===== src/rtl/alu_seq_pkg.sv =====
// Shared types and sizing helpers for the nibble-serial ALU sequencer.
package alu_seq_pkg;

  typedef enum logic [1:0] {
    OP_ADD = 2'b00,
    OP_ADC = 2'b01,
    OP_SUB = 2'b10,
    OP_SBC = 2'b11
  } op_e;

  typedef enum logic [1:0] {
    S_IDLE = 2'b00,
    S_CALC = 2'b01,
    S_DONE = 2'b10
  } state_e;

  localparam int DEF_WIDTH = 8;

  function automatic int nib_of(input int width);
    return width / 4;
  endfunction

  // Step counter needs at least one bit even for a single-nibble datapath.
  function automatic int idx_w(input int nib);
    return (nib > 1) ? $clog2(nib) : 1;
  endfunction

  localparam int NIB   = nib_of(DEF_WIDTH);
  localparam int NIB_W = idx_w(NIB);

endpackage


===== src/rtl/adder_283.sv =====
// 4-bit carry-lookahead adder, gate-for-gate equivalent of the 74HC283.
module adder_283 (
  input  logic [3:0] a,
  input  logic [3:0] b,
  input  logic       cin,
  output logic [3:0] s,
  output logic       cout
);

  logic [3:0] g, p;
  logic [4:0] c;

  assign g = a & b;
  assign p = a ^ b;

  assign c[0] = cin;
  assign c[1] = g[0] | (p[0] & c[0]);
  assign c[2] = g[1] | (p[1] & g[0]) | (p[1] & p[0] & c[0]);
  assign c[3] = g[2] | (p[2] & g[1]) | (p[2] & p[1] & g[0]) | (p[2] & p[1] & p[0] & c[0]);
  assign c[4] = g[3] | (p[3] & g[2]) | (p[3] & p[2] & g[1]) | (p[3] & p[2] & p[1] & g[0])
              | (p[3] & p[2] & p[1] & p[0] & c[0]);

  assign s    = p ^ c[3:0];
  assign cout = c[4];

endmodule


===== src/rtl/alu_nibble_seq.sv =====
// WIDTH-bit add/subtract sequenced one nibble per clock through a single adder_283.
// Define ALU_SEQ_OVF_EN to build the signed-overflow flag; otherwise flag_v is tied low.
module alu_nibble_seq
  import alu_seq_pkg::*;
#(
  parameter int WIDTH = DEF_WIDTH
) (
  input  logic             clk,
  input  logic             rst_n,
  input  logic             start,
  input  logic [1:0]       op,
  input  logic [WIDTH-1:0] a,
  input  logic [WIDTH-1:0] b,
  input  logic             c_in,
  output logic             busy,
  output logic             valid,
  output logic [WIDTH-1:0] result,
  output logic             flag_c,
  output logic             flag_z,
  output logic             flag_n,
  output logic             flag_v
);

  localparam int NSTEP = nib_of(WIDTH);
  localparam int IW    = idx_w(NSTEP);
  localparam logic [IW-1:0] LAST = IW'(NSTEP - 1);

  state_e           state, state_nx;
  logic [WIDTH-1:0] a_r, bp_r, res_r;
  logic             carry_r;
  logic [IW-1:0]    idx_r;

  logic             accept, last_step;
  logic [WIDTH-1:0] b_eff;
  logic             cin_eff;
  logic [3:0]       nib_sum;
  logic             nib_cout;

  adder_283 u_add (
    .a    (a_r[4*idx_r +: 4]),
    .b    (bp_r[4*idx_r +: 4]),
    .cin  (carry_r),
    .s    (nib_sum),
    .cout (nib_cout)
  );

  // Subtraction is a + ~b + carry, so borrow-in maps to carry-in = 0.
  always_comb begin
    b_eff   = b;
    cin_eff = 1'b0;
    case (op_e'(op))
      OP_ADD: begin b_eff = b;  cin_eff = 1'b0; end
      OP_ADC: begin b_eff = b;  cin_eff = c_in; end
      OP_SUB: begin b_eff = ~b; cin_eff = 1'b1; end
      OP_SBC: begin b_eff = ~b; cin_eff = c_in; end
      default: begin b_eff = b; cin_eff = 1'b0; end
    endcase
  end

  // busy stays high through the valid cycle, which blocks acceptance there.
  always_comb begin
    state_nx  = state;
    accept    = 1'b0;
    last_step = (idx_r == LAST);
    case (state)
      S_IDLE: if (start && !busy) begin
        accept   = 1'b1;
        state_nx = S_CALC;
      end
      S_CALC: if (last_step) state_nx = S_DONE;
      S_DONE: state_nx = S_IDLE;
      default: state_nx = S_IDLE;
    endcase
  end

  always_ff @(posedge clk or negedge rst_n) begin
    if (!rst_n) state <= S_IDLE;
    else        state <= state_nx;
  end

  always_ff @(posedge clk or negedge rst_n) begin
    if (!rst_n) begin
      a_r     <= '0;
      bp_r    <= '0;
      res_r   <= '0;
      carry_r <= 1'b0;
      idx_r   <= '0;
    end else if (accept) begin
      a_r     <= a;
      bp_r    <= b_eff;
      res_r   <= '0;
      carry_r <= cin_eff;
      idx_r   <= '0;
    end else if (state == S_CALC) begin
      res_r[4*idx_r +: 4] <= nib_sum;
      carry_r             <= nib_cout;
      idx_r               <= last_step ? '0 : idx_r + 1'b1;
    end
  end

  // result/flags only move on the DONE edge so they hold between valids.
  always_ff @(posedge clk or negedge rst_n) begin
    if (!rst_n) begin
      busy   <= 1'b0;
      valid  <= 1'b0;
      result <= '0;
      flag_c <= 1'b0;
      flag_z <= 1'b0;
      flag_n <= 1'b0;
    end else begin
      busy  <= accept || (state == S_CALC) || (state == S_DONE);
      valid <= (state == S_DONE);
      if (state == S_DONE) begin
        result <= res_r;
        flag_c <= carry_r;
        flag_z <= (res_r == '0);
        flag_n <= res_r[WIDTH-1];
      end
    end
  end

`ifdef ALU_SEQ_OVF_EN
  logic v_r;

  always_ff @(posedge clk or negedge rst_n) begin
    if (!rst_n)
      v_r <= 1'b0;
    else if (state == S_DONE)
      v_r <= (a_r[WIDTH-1] == bp_r[WIDTH-1]) && (res_r[WIDTH-1] != a_r[WIDTH-1]);
  end

  assign flag_v = v_r;
`else
  assign flag_v = 1'b0;
`endif

endmodule


===== config.mk =====
export PLATFORM = ihp-sg13g2
export DESIGN_NAME = alu_nibble_seq
export DESIGN_NICKNAME = d
export VERILOG_FILES = /design/src/rtl/alu_seq_pkg.sv /design/src/rtl/adder_283.sv /design/src/rtl/alu_nibble_seq.sv
export SDC_FILE = /design/constraint.sdc
export NUM_CORES = 1
export LEC_CHECK = 0
export BUFFER_PORTS_ARGS = -buffer_cell sg13g2_buf_2
export CAP_MARGIN = 20
export CORE_MARGIN = 25
export CORE_UTILIZATION = 55
export CTS_CLUSTER_SIZE = 5
export DETAILED_ROUTE_END_ITERATION = 10
export PLACE_DENSITY = 0.9
export SETUP_SLACK_MARGIN = 0.1
export SLEW_MARGIN = 0
export SYNTH_ARGS = -nofsm -noshare
export SYNTH_HDL_FRONTEND = slang
export SYNTH_SLANG_ARGS = --single-unit
export TNS_END_PERCENT = 1

===== constraint.sdc =====
create_clock -name clk -period 1.4 [get_ports clk]
set_input_delay 0.07 -clock clk [delete_from_list [all_inputs] [get_ports clk]]
set_output_delay 0.07 -clock clk [all_outputs]
set_load 0.005 [all_outputs]

==> results of run 1 <==
[worst reg2reg max path, stage delays in order (launching register included)]
cell and delay, ps:
dfrbpq_1 280, mux2_2 250, nand3b_1 120, nor3_2 100
nor3_2 70, xnor2_1 130, o21ai_1 110
[cell usage after synthesis]
cell type   n  area (µm²)
nand2_1    12       87.09
and2_1      2       18.14
or4_1       1       14.52
buf_1       6       43.55
nand2b_1    4       36.29
mux2_2      1       19.96
nor2b_1     2       18.14
tielo       1       7.258
mux2_1     19       344.7
or2_1       1       9.072
buf_2       2       18.14
nor2_1     11       79.83
nor3_1      2       18.14
dfrbpq_1   40        1960
nor4_1      3       32.66
nor3_2      4       65.32
nand3_1     6       54.43
buf_8       1       23.59
a21oi_1    11       99.79
xor2_1      4       58.06
buf_4       1       14.52
xnor2_1    15       217.7
o21ai_1    16       145.2
nand3b_1    3       38.10
a221oi_1    2       29.03
inv_1       5       27.22
[cell families (layout without fill, tap and decap cells)]
family          count (synthesis)  in the layout  synth area share
simple gates                   51             51            0.1356
flops                          40             40            0.5631
compound gates                 29             29           0.07873
mux                            20             20            0.1048
xor+xnor                       19             19           0.07925
buf+inv                        15             66           0.03650
other cells                     1              1          0.002086
[per-layer routing]
layer | global-route usage | part of all wire
Metal3 | 0.07935 | 0.46
Metal5 | 0 | 0
Metal2 | 0.1175 | 0.53
Metal4 | 0.001988 | 0.016
[worst paths after layout]
| check | startpoint | endpoint | cells after the start |
|---|---|---|---|
| worst max-delay path | idx_r | res_r[7] | 6 |
| max in group asynchronous | rst_n | bp_r[0] | 3 |
| worst min-delay path | a[0] | a_r[0] | 2 |
| worst min register to register | flag_z | flag_z | 2 |
| worst max register to register | idx_r | res_r[7] | 6 |
| min in group asynchronous | rst_n | bp_r[1] | 1 |
[cell type report]
type / count / area, µm² / area share
timing repair buffer: 52 / 439.1 / 0.1111
multi-input combinational: 119 / 1390 / 0.3515
tie: 1 / 7.258 / 0.001836
clock buffer: 9 / 130.6 / 0.03304
inverter: 5 / 27.22 / 0.006884
sequential: 40 / 1960 / 0.4956
[cell usage in the layout, fill, tap and decap left out, drive strengths merged]
cell type	synthesis	final
xnor2	15	15
nor3	6	6
and2	2	2
mux2	20	20
nor2b	2	2
xor2	4	4
buf	10	61
nand2	12	12
dfrbpq	40	40
a21oi	11	11
or2	1	1
nand2b	4	4
a221oi	2	2
or4	1	1
nand3b	3	3
nand3	6	6
nor4	3	3
tielo	1	1
o21ai	16	16
inv	5	5
nor2	11	11
[flip-flops by register name, indices dropped and copies added, names as in the netlist]
register  cells
busy          1
bp_r          8
flag_z        1
valid         1
result        8
state         2
idx_r         1
flag_c        1
res_r         8
a_r           8
carry_r       1
[power breakdown]
group	internal, mW	switching [mW]	total, mW
sequential	2.25	0.253	2.51
combinational	0.755	0.717	1.47
clock	0.235	0.228	0.464
total	3.24	1.20	4.44
[through the flow]
stage | utilization | area [µm²]
floorplan | - | 3480
global placement | 0.6418 | 3819
detailed placement | 0.6418 | 3819
CTS | 0.6637 | 3950
global route | 0.6643 | 3954
finish | 0.6643 | 3954
==> results.toml, run 1 <==
[global_routing]
grt_pass1_wl_um = 8733
grt_pass1_vias = 1412
antenna_found_initial = 0
grt_max_degree = 9
grt-ovfl-total = 0
track_usage = 0.04857

[clock_tree]
hold_buffers = 0
clk_latency_ps = 220
cts_resized = 0
clkSinkCount = 40
clk_path_buf_depth = 2
cts_tree = "built"
postCtsSetupBuffers = 0
cts_buffers = 9
cts.clk_slew.worst_paths_ps = 40
cts-root-buf = "buf_4"
ctsHtreeMaxLevel = 3

[place]
dp_slack_ps = 255.1
portBuffers = 34
place_inst = 217
place_congestion = 0.4989
dp_hpwl_um = 4428

[timing]
max_slew_margin = 0.9122
setup_viol = 0
finalHoldViolations = 0
fin_skew_ps = 4.716
maxSlewViolCount = 0
grt_setup_unrepaired = "false"
tightestPinTransition_ps = 220.2
timing.final.crit_share = 0.8472
drv_fanout = 0
fin_ws_ps = 213.9
post-route-min-period_ps = 1186
hold_ws_ps = 35.81
fmax_mhz = 843.1
fin_tns_setup_ps = 0

[routing]
wl_metal4_um = 85
ant_nets = 0
wl_metal2_um = 2863
drt-initial-drc-count = 111
wl_metal3_um = 2485
drc = 0
drt-vias-per-instance = 5.739
vias = 1297
dr.pass1.iters = 4
wl_per_cell_um = 24.04
drt-total-wl_um = 5434

[synth]
seq_area_frac_synth = 0.5631
syn_inst = 175
synth_nets = 197
synth_area_um2 = 3480
yosys_warnings = 1
syn_avg_cell_area_um2 = 19.89
ys_ff_latch = 40
synth_cell_types = 26

[power]
power_density_nw_per_um2 = 1124
power_leakage_nw = 148.0
vdd_drop_max_v = 0.008341
power_mw = 4.444

[final_layout]
area_growth_syn_to_layout_pct = 13.61
fill_cells = 285
instances_no_fill = 226
layout.nets = 250
diodes = 0
layout-drive-gt1-share = 0.2168

[min_path]
hold_class = "in2reg"

[status]
status = "completed"

[setup_path]
r2r_slack_ps = 210
cp_cell_sequence = "mux2_2, nand3b_1, nor3_2, nor3_2, xnor2_1, o21ai_1"
cp_top_family = "simple AND/OR/NAND/NOR gates"
crit_fanout = 7
max_stage_delay_ps = 280
startpoint_type = "flip-flop"
worstSetupEndpointType = "flip-flop"
path_class = "reg2reg"
cp.required_ps = 1490
crit_arrival_ps = 1270
crit_path_frequent_cell = "nor3_2"
crit_path_top_delay_cell = "dfrbpq_1"
crit_buf_inv = 0

[job]
cap_violations = 0

[floorplanning]
die_x_um = 129.5
ioPinCount = 36
fp.dieArea_um2 = 16780
nWellTaps = 0
core_um2 = 5951
row_count = 20
start_util = 0.5848
die_h_um = 129.5
No activity file was read; power rests on OpenSTA's default activity.
==> run 2: changes to the inputs <==
Settings changed: ABC_AREA set to 1, PLACE_DENSITY 0.9 to 0.91.
Clock period 1.4 ns to 1.2 ns, I/O delays scaled along.
==> results.toml, run 2 <==
[floorplanning]
die_x_um = 128.6
fp.dieArea_um2 = 16540
ioPinCount = 36
die_h_um = 128.6
core_um2 = 5879
row_count = 20
nWellTaps = 0
start_util = 0.5781

[final_layout]
area_growth_syn_to_layout_pct = 19.11
layout-drive-gt1-share = 0.2688
mostFrequentLayoutCell = "dfrbpq_1"
layout.nets = 277
final_cell_mix = "dfrbpq_1 (39), buf_2 (35), nand2_1 (23)"
diodes = 0
fill_cells = 284
register_area_um2 = 1961
multi_input_area_um2 = 1265

[global_routing]
grt-ovfl-total = 0
track_usage = 0.05234
antenna_found_initial = 0
grt_pass1_wl_um = 9273
grt_pass1_vias = 1487
grt_max_degree = 9

[timing]
fmax_mhz = 854.3
finalHoldViolations = 0
timing.final.crit_share = 0.9755
tightestPinTransition_ps = 236.6
fin_tns_setup_ps = 0
max_slew_margin = 0.9056
grt_setup_unrepaired = "true"
fin_skew_ps = 5.201
setup_viol = 0
hold_ws_ps = 24.86
post-route-min-period_ps = 1171
maxSlewViolCount = 0
drv_fanout = 0

[clock_tree]
cts-root-buf = "buf_4"
clk_latency_ps = 220
clkSinkCount = 40
cts.clk_slew.worst_paths_ps = 40
cts_tree = "built"
cts_buffers = 9
ctsHtreeMaxLevel = 3
clk_path_buf_depth = 2

[power]
vdd_drop_max_v = 0.01337
power_leakage_nw = 138.2
combPwrFrac = 0.355
power_density_nw_per_um2 = 1311
pwr-share-seq = 0.541
p_sw_mw = 1.477
switching_share = 0.2782
clkPwrFrac = 0.104
internal_power_mw = 3.832

[synth]
ys_top_cells_by_count = "dfrbpq_1 (40), nand2_1 (32), inv_1 (23), o21ai_1 (17), a21oi_1 (14)"
synth_nets = 215
ys.flop_type = "dfrbpq_1"
syn_inst = 193
yosysTopAreaCell = "dfrbpq_1"
seq_area_frac_synth = 0.5766
yosys_warnings = 1
ys_ff_latch = 40
synth_cell_types = 22
synth_top_area_frac = 0.5766
syn_avg_cell_area_um2 = 17.61
synthMostInstantiatedCell = "dfrbpq_1"
synth_area_um2 = 3398
synthTopCellsByArea = "dfrbpq_1 (58%), nand2_1 (6.8%), mux2_1 (5.9%)"

[setup_path]
crit-reg2reg-launch = "idx_r"
cp.required_ps = 1310
worstSetupEndpointType = "flip-flop"
r2r_slack_ps = 30
path_class = "reg2reg"
startpoint_type = "flip-flop"
r2r_cells = 11
r2r_end = "carry_r"
crit_fanout = 4
crit_arrival_ps = 1280

[status]
status = "completed"

[min_path]
min_from = "a[5]"
holdPathStages = 2
min_delay_worst_endpoint = "a_r[5]"
hold_class = "in2reg"

[routing]
wl_metal2_um = 3371
wl_per_cell_um = 23.77
wl_metal3_um = 2556
drt-vias-per-instance = 5.447
dr.pass1.iters = 4
drt-initial-drc-count = 63
drc = 0
drt-total-wl_um = 6013
vias = 1378
ant_nets = 0
wl_metal4_um = 85
top_layer_used = "Metal4"

[place]
dp_hpwl_um = 4560
portBuffers = 34
place_congestion = 0.5324

[job]
cap_violations = 0
==> run 2: cell count changes in the layout (fill, tap and decap cells not counted), moves of 2 or more <==
cell      change
mux2_1        -8
nand2_2      +15
nor3_2        -4
and2_1        -2
nand3_1       -2
nand2_1      +11
a21oi_1       +2
buf_8         +3
a221oi_1      -2
xnor2_1       -4
nand3b_1      -3
inv_1        +17
==> run 2: kinds of logic (layout without fill, tap and decap cells) <==
kind of cell,count (synthesis),in the layout,share of synthesized area
buffers and inverters,31,91,0.06140
flip-flops,40,40,0.5766
other,1,1,0.002136
XOR/XNOR,14,14,0.05980
multiplexers,12,12,0.06460
AO/OA/AOI/OAI,32,32,0.08649
AND/OR/NAND/NOR,63,63,0.1490
==> run 2: power groups by stage <==
stage | Sequential (mW) | Combinational, mW | Clock, mW
after floorplan | 2.82 | 1.23 | 0
after global placement | 2.85 | 1.59 | 0
after detailed placement | 2.87 | 1.66 | 0
after CTS | 2.86 | 1.78 | 0.567
after global routing | 2.92 | 2.10 | 0.621
final | 2.87 | 1.88 | 0.554
==> run 2: per-stage QoR <==
stage	setup WS (ps)	utilization	total power [mW]	cell area (µm²)	instances
floorplan	168.5	-	4.046	3398	193
global placement	109.8	0.6407	4.444	3767	238
detailed placement	17.25	0.6407	4.528	3767	238
CTS	106.8	0.6793	5.213	3993	251
global route	-59.29	0.6886	5.637	4048	253
finish	29.38	0.6886	5.308	4048	253
==> run 2: worst max path at each step <==
| stage | from | endpoint | slack [ps] | cells after the start |
|---|---|---|---|---|
| detailed placement | idx_r | carry_r | 20 | 12 |
| global placement | idx_r | carry_r | 110 | 12 |
| global route | idx_r | res_r[7] | -60 | 10 |
| CTS | idx_r | carry_r | 110 | 12 |
| finish | idx_r | carry_r | 30 | 11 |
| floorplan | idx_r | carry_r | 170 | 11 |
==> run 2: cell type report <==
type                    count  area share
flip-flops and latches     40      0.4845
multi-input cells         121      0.3124
clock buffers               9     0.03227
inverters                  23     0.03138
repair buffers             59      0.1376
tie cells                   1    0.001793
==> run 2: timing repair <==
| item | 4_1_cts | 5_1_grt |
|---|---|---|
| gates resized for setup | 12 | 6 |
| setup buffers | 3 | 2 |
| pin swaps | 4 | 7 |
| endpoints found under the setup margin | 5 | 13 |
| hold endpoints to repair | 1 | 0 |
| hold buffers | 1 | 0 |
==> run 2: metal layers <==
metal / track usage / vias to the layer above
Metal1: - / 771
Metal2: 0.1335 / 591
Metal3: 0.08170 / 16
Metal4: 0 / 0
Metal5: 0 / -
==> run 2: worst max-delay path, stage by stage, from the launching register on <==
cell	delay [ps]
dfrbpq_2	220
buf_8	90
o21ai_1	130
xnor2_1	190
nand2_2	90
nand2_2	50
nand2_2	60
nand2_2	40
nand2_2	60
nand2_2	40
nand2_2	40
nand2_1	30
==> run 3: changes to the inputs <==
Settings changed: CORE_UTILIZATION 55 to 59, PLACE_DENSITY 0.91 to 0.95.
Clock period 1.2 ns to 1.4 ns, I/O delays scaled along.
==> results.toml, run 3 (synthesis gave the netlist of run 2 again) <==
[status]
status = "completed"

[routing]
vias = 1391
wl_per_cell_um = 22.74
wl_metal2_um = 3095
drt-initial-drc-count = 98
wl_metal3_um = 2359
drc = 0
wl_metal4_um = 94
dr.pass1.iters = 4
drt-total-wl_um = 5549
drt-vias-per-instance = 5.701
ant_nets = 0

[setup_path]
crit_arrival_ps = 1340
startpoint_type = "flip-flop"
r2r_cells = 13
worstSetupEndpointType = "flip-flop"
crit_fanout = 8
crit_path_start = "idx_r"
cp.required_ps = 1510
crit-reg2reg-launch = "idx_r"
path_class = "reg2reg"

[timing]
post-route-min-period_ps = 1237
drv_fanout = 0
fin_tns_setup_ps = 0
maxSlewViolCount = 0
fin_skew_ps = 4.570
fmax_mhz = 808.4
grt_setup_unrepaired = "true"
setup_viol = 0
timing.final.crit_share = 0.8836
max_slew_margin = 0.8573
tightestPinTransition_ps = 357.9
finalHoldViolations = 0
hold_ws_ps = 9.626

[job]
cap_violations = 0

[global_routing]
antenna_found_initial = 0
busiest_layer = "Metal2"
use_metal2 = 0.1303
gr-usage-metal3 = 0.07800
grt_pass1_vias = 1382
grt-ovfl-total = 0
use_metal4 = 0
grt_max_degree = 9
track_usage = 0.05059
grt_pass1_wl_um = 8668

[final_layout]
layout.nets = 268
mostFrequentLayoutCell = "dfrbpq_1"
area_growth_syn_to_layout_pct = 14.74
layout-drive-gt1-share = 0.2254
diodes = 0
instances_no_fill = 244
final_cell_mix = "dfrbpq_1 (40), buf_2 (35), nand2_1 (32)"

[place]
place_congestion = 0.4989
dp_hpwl_um = 4434
place_inst = 234
portBuffers = 34

[clock_tree]
clk_path_buf_depth = 2
clkSinkCount = 40
ctsHtreeMaxLevel = 3
cts_buffers = 9
cts-root-buf = "buf_4"
clk_latency_ps = 220
cts_tree = "built"
cts.clk_slew.worst_paths_ps = 40

[floorplanning]
die_x_um = 125.9
core_um2 = 5412
die_h_um = 125.9
nWellTaps = 0
ioPinCount = 36
row_count = 19
start_util = 0.6279
fp.dieArea_um2 = 15850

[power]
vdd_drop_max_v = 0.009661
power_leakage_nw = 122.1
power_density_nw_per_um2 = 1120

[min_path]
holdPathStages = 3
min_from = "a[1]"
hold_class = "in2reg"
## run 3: cell types whose count changed in the layout (fill, tap and decap cells not counted), sizes merged
cell         before  now
buf              67   59
dlygate4sd3       1    0
## run 3: final timing paths
check	end	slack [ps]
max in group asynchronous	bp_r[3]	850
worst max register to register	carry_r	160
worst min register to register	bp_r[5]	290
min in group asynchronous	a_r[0]	50
worst max-delay path	carry_r	160
worst min-delay path	a_r[1]	10
## run 3: repair_timing
item,in CTS,in global routing
endpoints found under the setup margin,0,6
hold buffers,0,0
resized for setup,0,3
setup buffers,0,1
## run 3: per-layer routing
| metal | vias up | share of wire |
|---|---|---|
| Metal1 | 753 | - |
| Metal2 | 616 | 0.56 |
| Metal3 | 22 | 0.43 |
| Metal4 | 0 | 0.017 |
| Metal5 | - | 0 |
## run 3: critical path, stage by stage, from the launching register on
cell and delay [ps]:
dfrbpq_1 260, buf_4 160, nand2_1 60, inv_1 40, a21oi_1 50, xnor2_1 130, nand2_1 90, nand2_2 60
nand2_2 60, nand2_2 40, nand2_2 60, nand2_2 50, nand2_2 40, nand2_1 30
## run 3: cell type report
| type | instances | area, µm² |
|---|---|---|
| clock buffer | 9 | 130.6 |
| fill | 228 | 1513 |
| inverter | 23 | 127.0 |
| multi-input combinational | 121 | 1234 |
| sequential | 40 | 1960 |
| tie | 1 | 7.258 |
| timing repair buffer | 50 | 440.9 |
## run 3: where the power goes
| group | switching (mW) | internal (mW) |
|---|---|---|
| clock | 0.239 | 0.235 |
| combinational | 0.761 | 0.673 |
| sequential | 0.190 | 2.27 |
| total | 1.19 | 3.18 |
## run 3: stage by stage
stage,util,instance area [µm²],total power [mW],setup slack [ps]
floorplan,-,3398,3.468,368.5
detailed placement,0.6916,3743,3.861,213.3
finish,0.7204,3899,4.365,163.0
global placement,0.6916,3743,3.782,238.0
CTS,0.7157,3874,4.338,165.9
global route,0.7204,3899,4.634,67.42
